--- src/rtl/stack_cpu_ctrl.sv ---
// Multi-cycle control FSM for the stack processor: fetch/decode, stack sequencing,
// occupancy tracking and overflow/underflow trap.
module stack_cpu_ctrl #(
    parameter  int DEPTH = 32,
    localparam int DW    = $clog2(DEPTH + 1)
) (
    input  logic          clk,
    input  logic          rst_n,
    input  logic          start_i,
    input  logic [2:0]    opcode_i,
    input  logic          zero_i,
    output logic          ir_write_o,
    output logic          pc_write_o,
    output logic          pc_src_o,
    output logic          i_or_d_o,
    output logic          mem_read_o,
    output logic          mem_write_o,
    output logic          push_o,
    output logic          pop_o,
    output logic          tos_o,
    output logic          stk_src_o,
    output logic          a_write_o,
    output logic          b_write_o,
    output logic [1:0]    alu_op_o,
    output logic [DW-1:0] depth_o,
    output logic          busy_o,
    output logic          err_o
);

    typedef enum logic [3:0] {
        S_IDLE, S_FETCH, S_DECODE, S_POP1, S_POP2, S_LATCH_B, S_LATCH_A,
        S_EXEC, S_PUSH_M, S_STORE, S_JUMP, S_TOS1, S_JZ_EVAL, S_ERR
    } state_t;

    state_t        state_q, state_d;
    logic [DW-1:0] depth_q, depth_d;

    // State and occupancy registers
    always_ff @(posedge clk or negedge rst_n) begin
        if (!rst_n) begin
            state_q <= S_IDLE;
            depth_q <= {DW{1'b0}};
        end else begin
            state_q <= state_d;
            depth_q <= depth_d;
        end
    end

    // Next-state logic; DECODE refuses any instruction that would over/underflow
    always_comb begin
        state_d = state_q;
        case (state_q)
            S_IDLE: begin
                if (start_i) state_d = S_FETCH;
                else         state_d = S_IDLE;
            end
            S_FETCH: state_d = S_DECODE;
            S_DECODE: begin
                case (opcode_i)
                    3'b000, 3'b001, 3'b010:
                        state_d = (depth_q >= DW'(2)) ? S_POP1 : S_ERR;
                    3'b011, 3'b101:
                        state_d = (depth_q >= DW'(1)) ? S_POP1 : S_ERR;
                    3'b100:
                        state_d = (depth_q < DW'(DEPTH)) ? S_PUSH_M : S_ERR;
                    3'b110:
                        state_d = S_JUMP;
                    3'b111:
                        state_d = (depth_q >= DW'(1)) ? S_TOS1 : S_ERR;
                    default:
                        state_d = S_ERR;
                endcase
            end
            S_POP1: begin
                case (opcode_i)
                    3'b000, 3'b001, 3'b010: state_d = S_POP2;
                    3'b011:                 state_d = S_LATCH_A;
                    3'b101:                 state_d = S_STORE;
                    default:                state_d = S_ERR;
                endcase
            end
            S_POP2:    state_d = S_LATCH_B;
            S_LATCH_B: state_d = S_EXEC;
            S_LATCH_A: state_d = S_EXEC;
            S_EXEC:    state_d = S_FETCH;
            S_PUSH_M:  state_d = S_FETCH;
            S_STORE:   state_d = S_FETCH;
            S_JUMP:    state_d = S_FETCH;
            S_TOS1:    state_d = S_JZ_EVAL;
            S_JZ_EVAL: state_d = S_FETCH;
            S_ERR:     state_d = S_ERR;
            default:   state_d = S_ERR;
        endcase
    end

    // Moore output decode; pc_write in JZ_EVAL follows the zero flag directly
    always_comb begin
        ir_write_o  = 1'b0;
        pc_write_o  = 1'b0;
        pc_src_o    = 1'b0;
        i_or_d_o    = 1'b0;
        mem_read_o  = 1'b0;
        mem_write_o = 1'b0;
        push_o      = 1'b0;
        pop_o       = 1'b0;
        tos_o       = 1'b0;
        stk_src_o   = 1'b0;
        a_write_o   = 1'b0;
        b_write_o   = 1'b0;
        busy_o      = 1'b1;
        err_o       = 1'b0;
        case (state_q)
            S_IDLE: busy_o = 1'b0;
            S_FETCH: begin
                mem_read_o = 1'b1;
                ir_write_o = 1'b1;
                pc_write_o = 1'b1;
            end
            S_DECODE: busy_o = 1'b1;
            S_POP1:   pop_o  = 1'b1;
            S_POP2: begin
                pop_o     = 1'b1;
                a_write_o = 1'b1;
            end
            S_LATCH_B: b_write_o = 1'b1;
            S_LATCH_A: a_write_o = 1'b1;
            S_EXEC:    push_o    = 1'b1;
            S_PUSH_M: begin
                mem_read_o = 1'b1;
                i_or_d_o   = 1'b1;
                push_o     = 1'b1;
                stk_src_o  = 1'b1;
            end
            S_STORE: begin
                mem_write_o = 1'b1;
                i_or_d_o    = 1'b1;
            end
            S_JUMP: begin
                pc_write_o = 1'b1;
                pc_src_o   = 1'b1;
            end
            S_TOS1: tos_o = 1'b1;
            S_JZ_EVAL: begin
                pc_src_o   = 1'b1;
                pc_write_o = zero_i;
            end
            S_ERR: begin
                busy_o = 1'b0;
                err_o  = 1'b1;
            end
            default: busy_o = 1'b0;
        endcase
    end

    // Occupancy follows the stack commands; push and pop are never issued together
    always_comb begin
        if (push_o) begin
            depth_d = depth_q + DW'(1);
        end else if (pop_o) begin
            depth_d = depth_q - DW'(1);
        end else begin
            depth_d = depth_q;
        end
    end

    assign alu_op_o = opcode_i[1:0];
    assign depth_o  = depth_q;

endmodule

--- config.mk ---
export PLATFORM = asap7
export DESIGN_NAME = stack_cpu_ctrl
export DESIGN_NICKNAME = d
export VERILOG_FILES = /design/src/rtl/stack_cpu_ctrl.sv
export SDC_FILE = /design/constraint.sdc
export NUM_CORES = 1
export LEC_CHECK = 0
export BUFFER_PORTS_ARGS = -buffer_cell BUFx2_ASAP7_75t_R
export CORE_ASPECT_RATIO = 1.25
export CORE_UTILIZATION = 55
export CORNER = TC
export CTS_BUF_LIST = BUFx16f_ASAP7_75t_R
export DETAILED_ROUTE_END_ITERATION = 16
export PLACE_DENSITY = 0.79
export SETUP_SLACK_MARGIN = 15.0
export SLEW_MARGIN = 10
export SYNTH_ARGS = -nofsm -noshare
export SYNTH_HDL_FRONTEND = slang
export SYNTH_SLANG_ARGS = --single-unit
export TNS_END_PERCENT = 5
--- constraint.sdc ---
# times in ps, capacitances in fF
create_clock -name clk -period 650 [get_ports clk]
set_clock_uncertainty 5 [all_clocks]
set_input_delay 0 -clock clk [delete_from_list [all_inputs] [get_ports clk]]
set_output_delay 0 -clock clk [all_outputs]
set_load 3 [all_outputs]
==> flow_summary.json <==
{
  "critPathRequiredTime_ps": 657,
  "initial_core_util": 0.584,
  "clock_latency_ps": 35,
  "combPwrFrac": 0.536,
  "max_freq_ghz": 3.32,
  "rsz0062_at_grt": "no",
  "pwr_density_cell_nw_per_um2": 12100,
  "cts_tree": "done",
  "numCtsBuffers": 3,
  "cap_violations": 0,
  "cts-root-buf": "BUFx16f",
  "layout_worst_path_cycle_share": 0.464,
  "clockPowerShare": 0.193,
  "finalSetupViolations": 0,
  "seq_area_um2": 3.79,
  "drive_gt1_frac": 0.414,
  "dr.pass1.iters": 2,
  "port-buffer-count": 28,
  "placed_cell_area_um2": 16.4,
  "ys_top_cells_by_area": "DFFASRHQNx1 (27%), AND3x1 (8.2%), NOR2x1 (6.3%), OA21x2 (5.1%), AND2x2 (5.0%)",
  "async_reset_ff_frac": 1.00,
  "cts.clk_slew.worst_paths_ps": 8,
  "routedWlPerCell_um": 1.45,
  "dieArea_um2": 49.6,
  "drv_slew": 0,
  "wl_m3_um": 144,
  "synth_top_cell_by_area": "DFFASRHQNx1",
  "grt_use_m4": 0.0297,
  "drtIter0Drc": 41,
  "grt_first_pass_wirelength_um": 453,
  "synth_flop_cell": "DFFASRHQNx1",
  "p_leak_nw": 13.7,
  "vias": 1153,
  "yosysSeqAreaShare": 0.272,
  "wl_m2_um": 94,
  "cp.arrival_ps": 309,
  "final_antenna_net_count": 0,
  "finalCriticalPeriod_ps": 302,
  "synth_common_cells": "AND3x1 (13), INVx1 (12), DFFASRHQNx1 (10), NOR2x1 (10), AND2x2 (8)",
  "worstHoldPathType": "primary input to async pin",
  "ys_warn_count": 1,
  "internal_power_uw": 124,
  "areaGrowthSynthToFinish_pct": 27.5,
  "dp_hpwl_um": 218,
  "ys_ff_latch": 10,
  "cp-start-kind": "flip-flop",
  "routed-wl-m4_um": 28,
  "routed_wl_um": 278,
  "fin_ws_ps": 348,
  "grt_max_degree": 17,
  "multi_input_area_um2": 8.38,
  "vdd_drop_max_v": 0.00550,
  "m3_usage": 0.152,
  "cts-htree-levels": 1,
  "clkSinkCount": 10,
  "critical_path_class": "flip-flop to flip-flop",
  "overflow": 0,
  "placementRows": 20,
  "reg2reg_setup_slack_ps": 348,
  "cp-end-kind": "flip-flop",
  "synth_cell_types": 25,
  "syn_inst": 118,
  "post-place-ws_ps": 348,
  "grt_use_total": 0.0694,
  "yosysMostFrequentCell": "AND3x1",
  "use_m2": 0.132,
  "die_h_um": 7.63,
  "synthDominantCellAreaShare": 0.272,
  "place_congestion": 0.499,
  "stdcell_area_um2": 17.8,
  "boundaryPins": 29,
  "status": "complete, no violations",
  "drcViolationCount": 0,
  "tns_ps": 0,
  "fin_nets": 160,
  "busiest_layer": "M3",
  "diodes": 0,
  "crit_fanout": 14,
  "worstMarginPinSlew_ps": 120,
  "hold_viol": 0,
  "p_sw_uw": 91.9,
  "clockBufferDepth": 2,
  "fillers": 150,
  "core_area_um2": 23.9,
  "avgViaCountPerCell": 6.01,
  "grt_pass1_vias": 1100,
  "switching_share": 0.426,
  "die_w_um": 6.51,
  "power.share.sequential": 0.271,
  "maxSlewHeadroom": 0.626,
  "syn_avg_cell_area_um2": 0.118,
  "synthesis.area_um2": 14.0
}
flip-flops by register name, indices dropped and copies added, names as in the netlist:
signal   cells
depth_o      6
state_q      4
path summary, 6_finish.rpt:
path | cells past startpoint | startpoint | end
max reg2reg | 5 | state_q[3]$_DFF_PN0_ | depth_o[5]$_DFFE_PN0P_
max | 5 | state_q[3]$_DFF_PN0_ | depth_o[5]$_DFFE_PN0P_
min in group clk | 5 | start_i | state_q[0]$_DFF_PN0_
max in group asynchronous | 4 | rst_n | depth_o[2]$_DFFE_PN0P_
min | 4 | rst_n | depth_o[0]$_DFFE_PN0P_
min reg2reg | 1 | depth_o[3]$_DFFE_PN0P_ | depth_o[3]$_DFFE_PN0P_
cell type report:
cell class,count,share of cell area
tie cells,10,0.0246
clock inverters,1,0.00328
repair buffers,33,0.135
well taps,40,0.0656
inverters,13,0.0328
flip-flops and latches,10,0.213
multi-input cells,82,0.471
clock buffers,3,0.0541
metrics by stage:
step | utilization | cells | total power, mW | hold slack, ps
3_3_place_gp | 0.686 | 183 | 0.172 | -2.48
3_5_place_dp | 0.686 | 183 | 0.173 | -2.43
4_1_cts | 0.744 | 192 | 0.216 | 8.73
2_1_floorplan | - | 127 | 0.158 | -26.2
6_report | 0.744 | 192 | 0.216 | 9.21
5_1_grt | 0.744 | 192 | 0.222 | 12.2
layout by cell type (no fill, tap or decap), types with 3 or more instances in the layout:
cell type / Yosys / final
OAI21x1: 3 / 3
AND2x2: 8 / 8
XNOR2x1: 4 / 4
OR3x1: 3 / 3
OA211x2: 5 / 5
AND4x1: 5 / 5
OR2x2: 3 / 3
DFFASRHQNx1: 10 / 10
BUFx2: 7 / 33
AND3x1: 13 / 13
AO21x1: 7 / 7
INVx1: 12 / 12
NOR2x1: 10 / 10
AO22x1: 3 / 3
BUFx16f: 0 / 3
TIEHIx1: 1 / 10
AO32x1: 3 / 3
OA21x2: 7 / 7
layer usage:
metal  share of wire  vias up
M7                 0        -
M6                 0        0
M5             0.036        0
M4              0.10       15
M3              0.52       71
M2              0.34      616
M1                 -      451
cells by family after synthesis:
family	Yosys count	share of synthesized area
buffers and inverters	25	0.124
and+or+nand+nor	46	0.296
xor gates and xnor gates	6	0.0731
AOI/OAI and AO/OA	30	0.232
DFF	10	0.272
other	1	0.00313
critical path: stages, from the launching register on:
cell	delay, ps
DFFASRHQNx1	101
INVx2	33
AND4x1	49
OA211x2	37
AO22x1	29
XNOR2x1	23
power groups by stage:
| stage | clock network, mW | logic (mW) | registers, mW |
|---|---|---|---|
| 2_1_floorplan | 0 | 0.116 | 0.0423 |
| 3_3_place_gp | 0 | 0.114 | 0.0582 |
| 3_5_place_dp | 0 | 0.114 | 0.0586 |
| 4_1_cts | 0.0415 | 0.116 | 0.0584 |
| 5_1_grt | 0.0423 | 0.120 | 0.0598 |
| 6_report | 0.0415 | 0.116 | 0.0584 |
repair_timing:
action,in CTS,in global routing
setup buffers,0,0
resized for setup,0,0
hold endpoints to repair,11,0
hold buffers,5,0
No activity file was read; power rests on OpenSTA's default activity.
